[src/rtl/axi4_lite_slave_rw_scheduler.sv]
// AXI4-Lite slave responder: one single-port register bank shared by the write and read
// channel groups. Each transfer waits a programmable delay, then arbitrates round-robin for the bank.
module axi4_lite_slave_rw_scheduler #(
    parameter int                       ADDRESS_WIDTH = 32,
    parameter int                       DATA_WIDTH    = 32,
    parameter int                       DELAY_WIDTH   = 5,
    parameter int                       MEM_DEPTH     = 16,
    parameter logic [ADDRESS_WIDTH-1:0] BASE_ADDR     = '0,
    parameter bit                       SECURE_ONLY   = 1'b0
) (
    input  logic                      aclk,
    input  logic                      aresetn,
    input  logic [ADDRESS_WIDTH-1:0]  awaddr,
    input  logic [2:0]                awprot,
    input  logic                      awvalid,
    output logic                      awready,
    input  logic [DATA_WIDTH-1:0]     wdata,
    input  logic [DATA_WIDTH/8-1:0]   wstrb,
    input  logic                      wvalid,
    output logic                      wready,
    output logic [1:0]                bresp,
    output logic                      bvalid,
    input  logic                      bready,
    input  logic [ADDRESS_WIDTH-1:0]  araddr,
    input  logic [2:0]                arprot,
    input  logic                      arvalid,
    output logic                      arready,
    output logic [DATA_WIDTH-1:0]     rdata,
    output logic [1:0]                rresp,
    output logic                      rvalid,
    input  logic                      rready,
    input  logic [DELAY_WIDTH-1:0]    readyDelay
);

    localparam int STRB_WIDTH = DATA_WIDTH / 8;
    localparam int ADDR_LSB   = $clog2(STRB_WIDTH);
    localparam int IDX_W      = (MEM_DEPTH > 1) ? $clog2(MEM_DEPTH) : 1;

    localparam logic [2:0] ST_IDLE   = 3'd0;
    localparam logic [2:0] ST_DELAY  = 3'd1;
    localparam logic [2:0] ST_REQ    = 3'd2;
    localparam logic [2:0] ST_ACCEPT = 3'd3;
    localparam logic [2:0] ST_RESP   = 3'd4;

    localparam logic [1:0] RESP_OKAY   = 2'b00;
    localparam logic [1:0] RESP_SLVERR = 2'b10;

    logic [2:0]             wr_state, rd_state;
    logic [DELAY_WIDTH-1:0] wr_count, rd_count;
    logic                   rr_ptr;
    logic                   wr_req, rd_req, wr_grant, rd_grant;
    logic                   wr_ok, rd_ok;
    logic [IDX_W-1:0]       wr_idx, rd_idx;
    logic [DATA_WIDTH-1:0]  bank [MEM_DEPTH];
    logic                   unused_prot;

    function automatic logic decode_ok(input logic [ADDRESS_WIDTH-1:0] addr, input logic nonsecure);
        logic [ADDRESS_WIDTH-1:0] offset;
        offset    = addr - BASE_ADDR;
        decode_ok = (addr >= BASE_ADDR) &&
                    ((offset >> ADDR_LSB) < ADDRESS_WIDTH'(MEM_DEPTH)) &&
                    !(SECURE_ONLY && nonsecure);
    endfunction

    function automatic logic [IDX_W-1:0] decode_index(input logic [ADDRESS_WIDTH-1:0] addr);
        logic [ADDRESS_WIDTH-1:0] offset;
        offset       = addr - BASE_ADDR;
        decode_index = IDX_W'(offset >> ADDR_LSB);
    endfunction

    assign wr_ok       = decode_ok(awaddr, awprot[1]);
    assign rd_ok       = decode_ok(araddr, arprot[1]);
    assign wr_idx      = decode_index(awaddr);
    assign rd_idx      = decode_index(araddr);
    assign unused_prot = ^{awprot[2], awprot[0], arprot[2], arprot[0]};

    assign awready = (wr_state == ST_ACCEPT);
    assign wready  = (wr_state == ST_ACCEPT);
    assign bvalid  = (wr_state == ST_RESP);
    assign arready = (rd_state == ST_ACCEPT);
    assign rvalid  = (rd_state == ST_RESP);

    // Requests drop out as soon as the master withdraws valid, so a grant never lands on a stale request.
    assign wr_req = (wr_state == ST_REQ) && awvalid && wvalid;
    assign rd_req = (rd_state == ST_REQ) && arvalid;

    always_comb begin
        wr_grant = 1'b0;
        rd_grant = 1'b0;
        if (wr_req && (!rd_req || !rr_ptr)) begin
            wr_grant = 1'b1;
        end else if (rd_req) begin
            rd_grant = 1'b1;
        end
    end

    always_ff @(posedge aclk or negedge aresetn) begin
        if (!aresetn) begin
            rr_ptr <= 1'b0;
        end else if (wr_grant) begin
            rr_ptr <= 1'b1;
        end else if (rd_grant) begin
            rr_ptr <= 1'b0;
        end
    end

    always_ff @(posedge aclk or negedge aresetn) begin
        if (!aresetn) begin
            wr_state <= ST_IDLE;
            wr_count <= '0;
            bresp    <= RESP_OKAY;
        end else begin
            case (wr_state)
                ST_IDLE: if (awvalid && wvalid) begin
                    if (readyDelay != '0) begin
                        wr_state <= ST_DELAY;
                        wr_count <= readyDelay;
                    end else begin
                        wr_state <= ST_REQ;
                    end
                end
                ST_DELAY: begin
                    if (!(awvalid && wvalid))            wr_state <= ST_IDLE;
                    else if (wr_count == DELAY_WIDTH'(1)) wr_state <= ST_REQ;
                    else                                  wr_count <= wr_count - 1'b1;
                end
                ST_REQ: begin
                    if (!(awvalid && wvalid)) wr_state <= ST_IDLE;
                    else if (wr_grant)        wr_state <= ST_ACCEPT;
                end
                ST_ACCEPT: begin
                    wr_state <= ST_RESP;
                    bresp    <= wr_ok ? RESP_OKAY : RESP_SLVERR;
                end
                ST_RESP: if (bready) wr_state <= ST_IDLE;
                default: wr_state <= ST_IDLE;
            endcase
        end
    end

    always_ff @(posedge aclk or negedge aresetn) begin
        if (!aresetn) begin
            rd_state <= ST_IDLE;
            rd_count <= '0;
            rdata    <= '0;
            rresp    <= RESP_OKAY;
        end else begin
            case (rd_state)
                ST_IDLE: if (arvalid) begin
                    if (readyDelay != '0) begin
                        rd_state <= ST_DELAY;
                        rd_count <= readyDelay;
                    end else begin
                        rd_state <= ST_REQ;
                    end
                end
                ST_DELAY: begin
                    if (!arvalid)                         rd_state <= ST_IDLE;
                    else if (rd_count == DELAY_WIDTH'(1)) rd_state <= ST_REQ;
                    else                                  rd_count <= rd_count - 1'b1;
                end
                ST_REQ: begin
                    if (!arvalid)      rd_state <= ST_IDLE;
                    else if (rd_grant) rd_state <= ST_ACCEPT;
                end
                ST_ACCEPT: begin
                    rd_state <= ST_RESP;
                    rdata    <= rd_ok ? bank[rd_idx] : '0;
                    rresp    <= rd_ok ? RESP_OKAY : RESP_SLVERR;
                end
                ST_RESP: if (rready) rd_state <= ST_IDLE;
                default: rd_state <= ST_IDLE;
            endcase
        end
    end

    // Only one side can be in ACCEPT at a time, so the bank never sees a read and write together.
    always_ff @(posedge aclk or negedge aresetn) begin
        if (!aresetn) begin
            for (int i = 0; i < MEM_DEPTH; i++) begin
                bank[i] <= '0;
            end
        end else if (wr_state == ST_ACCEPT && wr_ok) begin
            for (int b = 0; b < STRB_WIDTH; b++) begin
                if (wstrb[b]) begin
                    bank[wr_idx][8*b +: 8] <= wdata[8*b +: 8];
                end
            end
        end
    end

endmodule

[config.mk]
export PLATFORM = ihp-sg13g2
export DESIGN_NAME = axi4_lite_slave_rw_scheduler
export DESIGN_NICKNAME = d
export VERILOG_FILES = /design/src/rtl/axi4_lite_slave_rw_scheduler.sv
export SDC_FILE = /design/constraint.sdc
export NUM_CORES = 1
export LEC_CHECK = 0
export BUFFER_PORTS_ARGS = -buffer_cell sg13g2_buf_2
export CORE_AREA = 18 18 421 424
export CTS_CLUSTER_SIZE = 5
export DETAILED_ROUTE_END_ITERATION = 16
export DIE_AREA = 0 0 439 442
export PLACE_DENSITY = 0.54
export SLEW_MARGIN = 20
export SYNTH_ARGS = -nofsm -noshare
export SYNTH_HDL_FRONTEND = slang
export SYNTH_SLANG_ARGS = --single-unit
[constraint.sdc]
create_clock -name aclk -period 2.3 [get_ports aclk]
set_clock_uncertainty 0.1 [all_clocks]
set_input_delay 0.345 -clock aclk [delete_from_list [all_inputs] [get_ports aclk]]
set_output_delay 0.345 -clock aclk [all_outputs]
set_load 0.02 [all_outputs]
After elaboration in Yosys (flattened, before gate mapping)
Cells that the tools add are included.
{"block": "word_totals", "output_inout_bits": 41, "inputBits": 118, "word_cells": 131, "reg_bits": 565}
{"block": "op_classes", "bitwise_logic": 2, "reduce_logical": 20, "order_cmp": 5, "mux": 54, "add_sub_neg": 2, "eq_ne": 24}
{"op": "512-bit 2-to-1 mux", "count": 7}
{"op": "512-bit bitwise mux", "count": 4}
{"op": "32-bit demux with 4-bit select", "count": 4}
{"op": "32-bit binary-select mux with 4-bit select", "count": 1}
{"op": "32-bit 2-to-1 mux", "count": 4}
{"op": "30-bit by 5-bit < comparator with 1-bit output, second input constant", "count": 2}
{"op": "3-bit 2-to-1 mux", "count": 12}
{"op": "5-bit 2-to-1 mux", "count": 7}
{"op": "3-bit one-hot mux with 5 select lines", "count": 2}
{"op": "24-bit 2-to-1 mux", "count": 1}
{"op": "5-bit one-hot mux with 2 select lines", "count": 2}
{"op": "16-bit 2-to-1 mux", "count": 1}
{"op": "2-bit inequality test, second input constant", "count": 8}
{"op": "3-bit by 2-bit == test with 1-bit output, second input constant", "count": 4}
{"op": "3-bit inequality test, second input constant", "count": 4}
{"op": "5-bit by 1-bit == test with 1-bit output, second input constant", "count": 2}
{"op": "5-bit >= comparator, second input constant", "count": 2}
{"op": "4-bit inverter with 5-bit output", "count": 2}
{"op": "5-bit AND reduction", "count": 2}
{"op": "5-bit by 1-bit subtractor with 5-bit output, second input constant", "count": 2}
{"op": "8-bit 2-to-1 mux", "count": 1}
{"op": "4-bit AND reduction", "count": 2}
{"op": "1-bit logical AND", "count": 7}
{"op": "3-bit by 1-bit == test with 1-bit output, second input constant", "count": 2}
{"op": "10 further kinds", "count": 22}

Longest topological paths before layout
Gate-level depths: netlist of run 1.
{"block": "logic_depth", "word_depth": 16, "ltp_mapped": 10, "depth_no_buf": 5}

Worst setup path after synthesis of run 1
No wires, ideal clock.
{"block": "synth_timing", "path_kind": "in2reg", "start": "input araddr[4]", "end": "register rdata[30]", "setup_ns": 0.119, "arrival_ns": 1.406, "required_ns": 2.081, "path_buffers": 3, "stages": 7, "path_slack_ns": 0.675, "path_cell_list": "buf_1 buf_2 buf_2 mux4_1 a21oi_1 a21oi_1 a21o_1"}
{"block": "synth_between", "elab_chain_cells": 5, "word_cells_on_any_way": 6, "classes_between": "1 x order compare; 4 x mux; 1 x bitwise"}
{"item": "start, declared", "line": "24", "rtl": "input logic [ADDRESS_WIDTH-1:0] araddr,"}
{"item": "parallel branches: the longest is 4 deep, another holds 30-bit by 5-bit < comparator with 1-bit output"}
{"item": "32-bit 2-to-1 mux *", "line": "168", "rtl": "rdata <= rd_ok ? bank[rd_idx] : '0;"}
{"item": "end signal, assigned", "line": "168"}
{"item": "end, declared", "line": "28", "rtl": "output logic [DATA_WIDTH-1:0] rdata,"}
Every way passes the cells marked *. The select of a mux whose other input is x is not followed.
A chain may end at the register's enable or synchronous reset.

Worst setup path in the final report of run 1
{"block": "layout_timing", "start": "register wr_state[0]", "end": "register bank[245] in the netlist's numbering"}
{"block": "layout_between", "elab_chain_cells": 2}
{"item": "start, declared", "line": "48", "rtl": "logic [2:0] wr_state, rd_state;"}
{"item": "start signal, assigned", "line": "109", "rtl": "wr_state <= ST_IDLE;"}
{"item": "start signal, assigned", "line": "116", "rtl": "wr_state <= ST_DELAY;"}
{"item": "start signal, assigned", "line": "119", "rtl": "wr_state <= ST_REQ;"}
{"item": "3-bit by 2-bit == test with 1-bit output", "line": "183", "rtl": "end else if (wr_state == ST_ACCEPT && wr_ok) begin"}
{"item": "1-bit logical AND", "line": "183"}
{"item": "end signal, assigned by index", "line": "186", "rtl": "bank[wr_idx][8*b +: 8] <= wdata[8*b +: 8];"}
{"item": "end, declared", "line": "54", "rtl": "logic [DATA_WIDTH-1:0] bank [MEM_DEPTH];"}
Every way passes these cells.

==> impl_metrics.yaml, run 1 <==
power:
  p_leak_nw: 7039
  finalPower_mw: 29.96
  vdd_drop_max_mv: 5.403
  pwr_density_cell_mw_per_mm2: 511.1
drt:
  routed_wirelength_um: 101000
  wire_per_inst_um: 43.93
  viasPerCell: 7.017
  drt_pass1_iterations: 5
  vias: 16140
  ant_nets: 0
  drc_errors: 0
  first_iter_violations: 725
placed_design:
  dpl_worst_slack_ns: 0.2060
  place_hpwl_um: 71530
  port_buffers: 146
  place_inst: 2095
  gp_congestion: 0.4703
global_route:
  grt_overflow: 0
  grtUsageTotal: 0.06639
  grt_pass1_vias: 17868
  antenna_found_initial: 0
  grt_max_degree: 17
  grt_pass1_wl_um: 147100
setup_path:
  cp.arrival_ns: 2.11
  critPathMostFrequentCell: "buf_1"
  cp.required_ns: 2.47
  slowest_stage: "nor4_2"
  worstPathCellList: "nand3b_1 > nor4_2 > nand3_1 > buf_1 > buf_1 > nor2_1 > buf_2 > mux2_1"
  worst_setup_path_end_kind: "flip-flop"
  crit_path_max_fanout: 8
  start_kind: "flip-flop"
  cp_num_buf_inv: 3
  crit_family: "simple AND/OR/NAND/NOR gates"
  worstSetupPathType: "flip-flop to flip-flop"
  cpPeakStageDelay_ns: 0.27
  startpoint: "wr_state[0]"
  reg2reg_from: "wr_state[0]"
clock_tree:
  cts_max_level: 5
  clock_latency_ns: 0.40
  numCtsBuffers: 162
  clock_path_buffers: 4
  numClockSinks: 563
  postCtsSetupBuffers: 0
  clk_pin_slew_ns: 0.02
  cts_tree: "done"
  cts_root_buf: "buf_16"
  cts_resized: 0
timing:
  setup_slack_ns: 0.3566
  drv_fanout: 1
  hold_viol: 0
  finalCritPeriodShare: 0.8450
  slew_headroom: 0.8301
  fmax_mhz: 514.6
  grt_setup_unrepaired: "false"
  tns_ns: 0
  tightest_slew_ns: 0.4261
  post-route-min-period_ns: 1.943
  setup_viol: 0
  finalMaxSlewViolations: 0
run:
  maxCapViolations: 0
yosys:
  synthFlopType: "dfrbpq_1"
  synth_area_mm2: 0.04828
  synth_most_common_cell: "dfrbpq_1"
  syn_area_per_cell_um2: 26.15
  synth_common_cells: "dfrbpq_1 (563), mux2_1 (516), buf_1 (136)"
  ys_seq_area_frac: 0.5714
  synth_warnings: 1
  synth_top_area_cell: "dfrbpq_1"
  synth-seq-cells: 563
  synth.top_cell.area_share: 0.5714
  synth_cells: 1846
  synth.top_cells.by_area: "dfrbpq_1 (57%), mux2_1 (19%), mux4_1 (10%)"
  synth.distinct_cells: 31
finish:
  drive_gt1_frac: 0.2096
  multi_input_area_mm2: 0.01766
  fillerInstances: 9597
  seq_area_mm2: 0.02758
  fin_nets: 2404
  fin_util: 0.3599
  fin_cells: 2300
  diodes: 0
  area_growth_pct: 21.43
run_status:
  violations: "max-fanout violations"
  outcome: "finished with violations"
die:
  die_w_um: 439
  core_mm2: 0.1629
  initial_core_util: 0.2964
  die_area_mm2: 0.1940
  num_rows: 107
  pin_count: 159
  nWellTaps: 0
  die_h_um: 442
hold_path:
  hold_class: "primary input to flip-flop"
  hold_start: "wdata[23]"
-- timing repair --
action                                  4_1_cts  5_1_grt
endpoints found under the hold margin        24        8
endpoints found under the setup margin        0        0
hold buffers                                 21        6
-- worst reg2reg max path: stages, from the launching register on --
cell and delay (ns):
dfrbpq_1 0.25, nand3b_1 0.18, nor4_2 0.27, nand3_1 0.13, buf_1 0.18, buf_1 0.21, nor2_1 0.09, buf_2 0.20
mux2_1 0.20
-- routing by layer --
layer / up-vias / global-route usage / share of wire / wire length (um)
Metal1: 8165 / - / - / -
Metal5: - / 0 / 0 / 0
Metal4: 0 / 0.0002337 / 0.011 / 1102
Metal2: 7779 / 0.1482 / 0.50 / 50120
Metal3: 196 / 0.1192 / 0.49 / 49810
-- cells in the final DEF (no fill, tap or decap), drive strengths merged --
master and count:
nor2b 13, a21o 2, dlygate4sd3 27, o21ai 20, tielo 2, and2 4, a221oi 1, nand3b 2
a22oi 90, or3 2, or2 3, nor3 6, and4 1, nand4 3, inv 50, mux2 516
buf 654, a21oi 18, nand2 51, nand2b 9, nor4 14, dfrbpq 563, or4 5, nor2 88
mux4 128, nand3 28
-- flip-flops by register name, summed over array words and instances (netlist names) --
signal and flops:
bank 512, bresp 1, rd_count 5, rd_state 3, rdata 32, rr_ptr 1
rresp 1, wr_count 5, wr_state 3
-- final cells by class --
class | instances | share of cell area
clock buffers | 177 | 0.1370
flip-flops and latches | 563 | 0.4705
inverters | 49 | 0.004550
multi-input cells | 1004 | 0.3013
clock inverters | 1 | 0.0001238
repair buffers | 504 | 0.08635
tie cells | 2 | 0.0002476
-- where the power goes --
part / switching, mW / total [mW] / internal [mW]
Combinational: 0.703 / 1.25 / 0.547
Clock: 4.02 / 15.2 / 11.2
Sequential: 0.0883 / 13.5 / 13.4
Total: 4.81 / 30.0 / 25.1
-- metrics by stage --
stage	area (um2)	hold slack, ns
3_5_place_dp	50150	0.1937
3_3_place_gp	50150	0.1821
4_1_cts	58530	0.003262
6_report	58620	0.06208
2_1_floorplan	48280	0.1785
5_1_grt	58620	0.01165
-- cells by family (layout without fill, tap and decap cells) --
family,after synthesis,in the layout,share of synthesized area
AO/OA/AOI/OAI,131,131,0.02819
flip-flops,563,563,0.5714
multiplexers,644,644,0.2950
other,1,2,0.0001503
AND/OR/NAND/NOR,229,229,0.04266
buffers and inverters,278,731,0.06266
-- worst paths after layout --
check / slack (ns) / depth (start not counted) / to
worst max-delay path: 0.36 / 8 / bank[245]
worst min-delay path: 0.06 / 2 / bank[471]
worst max register to register: 0.36 / 8 / bank[245]
worst min register to register: 0.20 / 2 / rresp[1]
max in group asynchronous: 1.18 / 5 / bank[37]
min in group asynchronous: 0.32 / 2 / bank[232]
(Power assumes the default switching activity.)
==> run 2, diff against run 1 <==
ABC_AREA = 1   (was default)
CORE_AREA = 18 18 455 458   (was 18 18 421 424)
DIE_AREA = 0 0 473 476   (was 0 0 439 442)
PLACE_DENSITY = 0.55   (was 0.54)
clock period = 1.6 ns   (was 2.3 ns; I/O delays follow)
==> impl_metrics.yaml, run 2 <==
run_status:
  violations: "max-fanout violations"
  outcome: "finished with violations"
power:
  pwr_density_cell_mw_per_mm2: 615.8
  vdd_drop_max_mv: 23.44
  finalPower_mw: 44.18
  p_leak_nw: 7957
timing:
  slew_headroom: 0.8778
  fmax_mhz: 650.0
  setup_viol: 0
  drv_fanout: 1
  grt_setup_unrepaired: "true"
  post-route-min-period_ns: 1.538
  tightest_slew_ns: 0.3065
  finalMaxSlewViolations: 0
  hold_viol: 0
  finalCritPeriodShare: 0.9615
setup_path:
  cp.required_ns: 1.79
  reg2reg_from: "wr_state[2]"
  crit_path_max_fanout: 8
  cp.arrival_ns: 1.72
  startpoint: "wr_state[2]"
  worst_setup_path_end_kind: "flip-flop"
  start_kind: "flip-flop"
  worstSetupPathType: "flip-flop to flip-flop"
drt:
  drc_errors: 0
  ant_nets: 0
  drt_pass1_iterations: 5
  vias: 29097
  routed_wirelength_um: 143600
  wire_per_inst_um: 30.92
  first_iter_violations: 1740
  viasPerCell: 6.264
finish:
  area_growth_pct: 25.93
  largest_register_ffs: 512
  final_cell_mix: "nand2_1 (1,472), dfrbpq_1 (560), nand3_1 (557), nand4_1 (512), buf_1 (452)"
  drive_gt1_frac: 0.1947
  reg_top3: "bank: 512 flops, rdata: 32 flops"
  fillerInstances: 12103
  final_area_mm2: 0.07174
  regMostFlops: "bank"
  mostFrequentLayoutCell: "nand2_1"
  fin_nets: 4746
die:
  die_h_um: 476
  die_area_mm2: 0.2251
  initial_core_util: 0.2978
  nWellTaps: 0
  num_rows: 116
  pin_count: 159
  die_w_um: 473
  core_mm2: 0.1913
yosys:
  synth_most_common_cell: "nand2_1"
  synth.top_cell.area_share: 0.4841
  synth_common_cells: "nand2_1 (1,638), dfrbpq_1 (563), nand3_1 (557)"
  synth.top_cells.by_area: "dfrbpq_1 (48%), nand2_1 (21%), nand4_1 (9.8%)"
  synth.distinct_cells: 25
  synth_top_area_cell: "dfrbpq_1"
  synth_area_mm2: 0.05697
  synth_warnings: 1
  ys_seq_area_frac: 0.4841
  synth_cells: 3885
  synth-seq-cells: 563
  syn_area_per_cell_um2: 14.66
  synthFlopType: "dfrbpq_1"
run:
  maxCapViolations: 0
global_route:
  grt_pass1_vias: 29467
  grt_pass1_wl_um: 214100
  grt_max_degree: 17
  grtUsageTotal: 0.08092
  grt_overflow: 0
  antenna_found_initial: 4
placed_design:
  place_hpwl_um: 109500
  place_area_mm2: 0.06182
  gp_congestion: 0.4594
  port_buffers: 146
hold_path:
  hold_class: "primary input to flip-flop"
  hold_start: "wvalid"
clock_tree:
  numCtsBuffers: 162
  cts_max_level: 5
  clock_latency_ns: 0.41
  numClockSinks: 563
  cts_tree: "done"
  clk_pin_slew_ns: 0.02
  cts_root_buf: "buf_16"
  clock_path_buffers: 4
run 2: cell count changes in the layout (fill, tap and decap cells not counted), moves of 127 or more:
| cell | change |
|---|---|
| nand4_1 | +509 |
| mux2_1 | -516 |
| buf_1 | +238 |
| nand2_2 | +167 |
| nand3_1 | +529 |
| buf_2 | +127 |
| mux4_1 | -128 |
| nand2_1 | +1421 |
run 2: power breakdown:
part           switching [mW]  total (mW)  internal [mW]
combinational            1.70        2.65          0.948
sequential              0.102        19.5           19.4
clock                    5.95        22.0           16.0
run 2: area by class of cell:
cell class	count	area [um2]	share of cell area
Antenna cell	3	16.33	0.0002276
Clock buffer	177	8029	0.1119
Tie cell	2	14.52	0.0002023
Inverter	33	199.6	0.002782
Timing Repair Buffer	1029	11630	0.1621
Multi-Input combinational cell	2837	24260	0.3382
Clock inverter	1	7.258	0.0001012
Sequential cell	563	27590	0.3845
run 2: worst paths after layout:
| check | to | slack, ns | depth (start not counted) |
|---|---|---|---|
| max in group asynchronous | bank[97] | 0.73 | 4 |
| worst min-delay path | rr_ptr | 0.10 | 5 |
| worst max register to register | bank[0] | 0.06 | 13 |
| worst min register to register | bank[507] | 0.18 | 2 |
| min in group asynchronous | bank[378] | 0.16 | 2 |
| worst max-delay path | bank[0] | 0.06 | 13 |
run 2: per-layer routing:
metal | global-route usage | wire length, um | vias up
Metal5 | 0 | 47 | -
Metal4 | 0.0007853 | 3969 | 6
Metal3 | 0.1368 | 65630 | 562
Metal2 | 0.1905 | 73960 | 13477
Metal1 | - | - | 15052
run 2: cells by family (layout without fill, tap and decap cells):
family	count (synthesis)	after routing	share of synthesized area
AO/OA/AOI/OAI	33	33	0.005255
XOR/XNOR	5	5	0.001274
buffers and inverters	484	1240	0.1006
flip-flops	563	563	0.4841
other	1	5	0.0001274
AND/OR/NAND/NOR	2799	2799	0.4086
run 2: critical path: stages, from the launching register on:
cell and delay (ns):
dfrbpq_2 0.19, inv_4 0.03, nand3_1 0.07, buf_4 0.10, nor2_2 0.05, nand2_2 0.05
nor2_2 0.13, buf_8 0.14, buf_8 0.09, buf_16 0.07, buf_2 0.12, buf_2 0.11
nand4_1 0.11, nand2_1 0.06
run 2: metrics by stage:
| step | hold slack, ns | setup slack (ns) | utilization | std cells | setup TNS [ns] |
|---|---|---|---|---|---|
| after global routing | 0.01202 | -0.06550 | 0.3750 | 4645 | -5.442 |
| after floorplan | 0.1652 | 0.2872 | - | 3886 | 0 |
| after CTS | 0.01377 | 0.002992 | 0.3680 | 4632 | 0 |
| after detailed placement | 0.1780 | -0.08601 | 0.3231 | 4420 | -4.010 |
| final | 0.1016 | 0.06163 | 0.3750 | 4645 | 0 |
| after global placement | 0.1756 | -0.08362 | 0.3231 | 4420 | -3.987 |
run 2: repair_timing:
action                     CTS  global route
setup buffers                2            11
setup endpoints to repair  274           337
hold buffers                32             0
pin swaps                    1            17
hold endpoints to repair    71             0
resized for setup            1           261
==> run 3, diff against run 2 <==
ABC_AREA = default   (was 1)
CORE_AREA = 18 18 421 424   (was 18 18 455 458)
DIE_AREA = 0 0 439 442   (was 0 0 473 476)
==> impl_metrics.yaml, run 3 (synthesis gave the netlist of run 1 again) <==
setup_path:
  cp.required_ns: 1.77
  endpoint: "bank[194]"
  cp.arrival_ns: 1.79
  reg2reg_from: "wr_state[2]"
  reg2regPathDepth: 9
  reg2reg_slack_ns: -0.01
  startpoint: "wr_state[2]"
  worst_setup_path_end_kind: "flip-flop"
  reg2reg_to: "bank[194]"
  start_kind: "flip-flop"
  worstSetupPathType: "flip-flop to flip-flop"
  crit_path_max_fanout: 8
placed_design:
  place_area_mm2: 0.05161
  gp_congestion: 0.4679
  place_inst: 2140
  port_buffers: 146
  place_hpwl_um: 73280
clock_tree:
  numClockSinks: 563
  cts_root_buf: "buf_16"
  clk_pin_slew_ns: 0.02
  clock_path_buffers: 4
  numCtsBuffers: 162
  cts_max_level: 5
  cts_tree: "done"
  clock_latency_ns: 0.40
power:
  p_leak_nw: 6955
  pwr_density_cell_mw_per_mm2: 712.7
  finalPower_mw: 43.23
  vdd_drop_max_mv: 8.588
global_route:
  grt_overflow: 0
  grt_max_degree: 17
  antenna_found_initial: 0
  grt_pass1_wl_um: 150500
  grtUsageTotal: 0.06780
  grt_pass1_vias: 18355
finish:
  mostFrequentLayoutCell: "dfrbpq_1"
  largest_register_ffs: 512
  fin_util: 0.3724
  reg_top3: "bank: 512 flops, rdata: 32 flops"
  regMostFlops: "bank"
  fin_nets: 2463
  final_area_mm2: 0.06065
  drive_gt1_frac: 0.2446
  fin_cells: 2359
  area_growth_pct: 25.63
  final_cell_mix: "dfrbpq_1 (562), mux2_1 (516), buf_2 (198), buf_1 (192), buf_16 (183)"
  diodes: 0
run_status:
  outcome: "finished with violations"
  violations: "max-fanout violations, negative setup slack"
timing:
  hold_viol: 0
  drv_fanout: 1
  post-route-min-period_ns: 1.613
  tns_ns: -0.04167
  fmax_mhz: 619.8
  finalCritPeriodShare: 1.008
  setup_viol: 5
  slew_headroom: 0.8061
  finalMaxSlewViolations: 0
  grt_setup_unrepaired: "true"
  setup_slack_ns: -0.01348
  tightest_slew_ns: 0.4862
drt:
  wl_metal4_um: 809
  ant_nets: 0
  viasPerCell: 6.936
  routed_wirelength_um: 102900
  drc_errors: 0
  vias: 16363
  metal3_length_um: 50710
  drt_pass1_iterations: 4
  first_iter_violations: 664
  wl_metal2_um: 51330
  wire_per_inst_um: 43.60
die:
  pin_count: 159
  die_area_mm2: 0.1940
  core_mm2: 0.1629
  num_rows: 107
  nWellTaps: 0
  die_w_um: 439
  die_h_um: 442
  initial_core_util: 0.2964
run:
  maxCapViolations: 0
hold_path:
  hold_class: "primary input to flip-flop"
==> run 3: cell types whose count changed in the layout (fill, tap and decap cells not counted), moves of 166 or more <==
cell / previous run / this run
nand3_1: 557 / 28
nand2_2: 167 / 1
buf_1: 452 / 192
mux2_1: 0 / 516
nand4_1: 512 / 3
nand2_1: 1472 / 50
==> run 3: layer usage <==
layer | up-vias | GRT usage | share of wire
Metal1 | 8293 | - | -
Metal2 | 7933 | 0.1502 | 0.50
Metal3 | 137 | 0.1225 | 0.49
Metal4 | 0 | 0.0004886 | 0.0079
Metal5 | - | 0 | 0
==> run 3: repair_timing <==
item	in CTS	in global routing
gates resized for setup	5	47
hold buffers	35	0
pin swaps	3	26
hold endpoints to repair	96	0
endpoints found under the setup margin	221	371
setup buffers	0	6
==> run 3: critical path: stages (launching register included) <==
cell and delay (ns):
dfrbpq_2 0.18, nand3b_1 0.14, nor4_2 0.22, buf_1 0.12, nand3_1 0.10, buf_8 0.13, buf_2 0.09, nor2_1 0.09
buf_8 0.14, mux2_1 0.17
==> run 3: area by class of cell <==
class | instances | area [um2]
fill | 9562 | 102200
inverter | 49 | 266.7
clock buffer | 177 | 8029
clock inverter | 1 | 7.258
tie | 2 | 14.52
multi-input combinational | 1004 | 17740
sequential | 563 | 27580
timing repair buffer | 563 | 7011
==> run 3: stage by stage <==
stage / hold WS, ns / setup slack [ns]
floorplan: 0.1785 / 0.08025
detailed placement: 0.1863 / -0.2030
global route: 0.007284 / -0.1161
global placement: 0.1841 / -0.1963
CTS: 0.008064 / 0.004249
finish: 0.07973 / -0.01348
==> run 3: worst min path at each step <==
stage | start | depth (start not counted) | to
floorplan | wr_count[1] | 2 | wr_count[1]
global placement | rresp[1] | 2 | rresp[1]
detailed placement | rresp[1] | 2 | rresp[1]
CTS | awvalid | 5 | wr_state[0]
global route | arvalid | 4 | rd_state[0]
finish | awvalid | 5 | wr_state[0]
==> run 3: power by group <==
part / switching (mW) / internal [mW]
clock network: 5.80 / 16.0
logic: 1.05 / 0.901
registers: 0.113 / 19.3
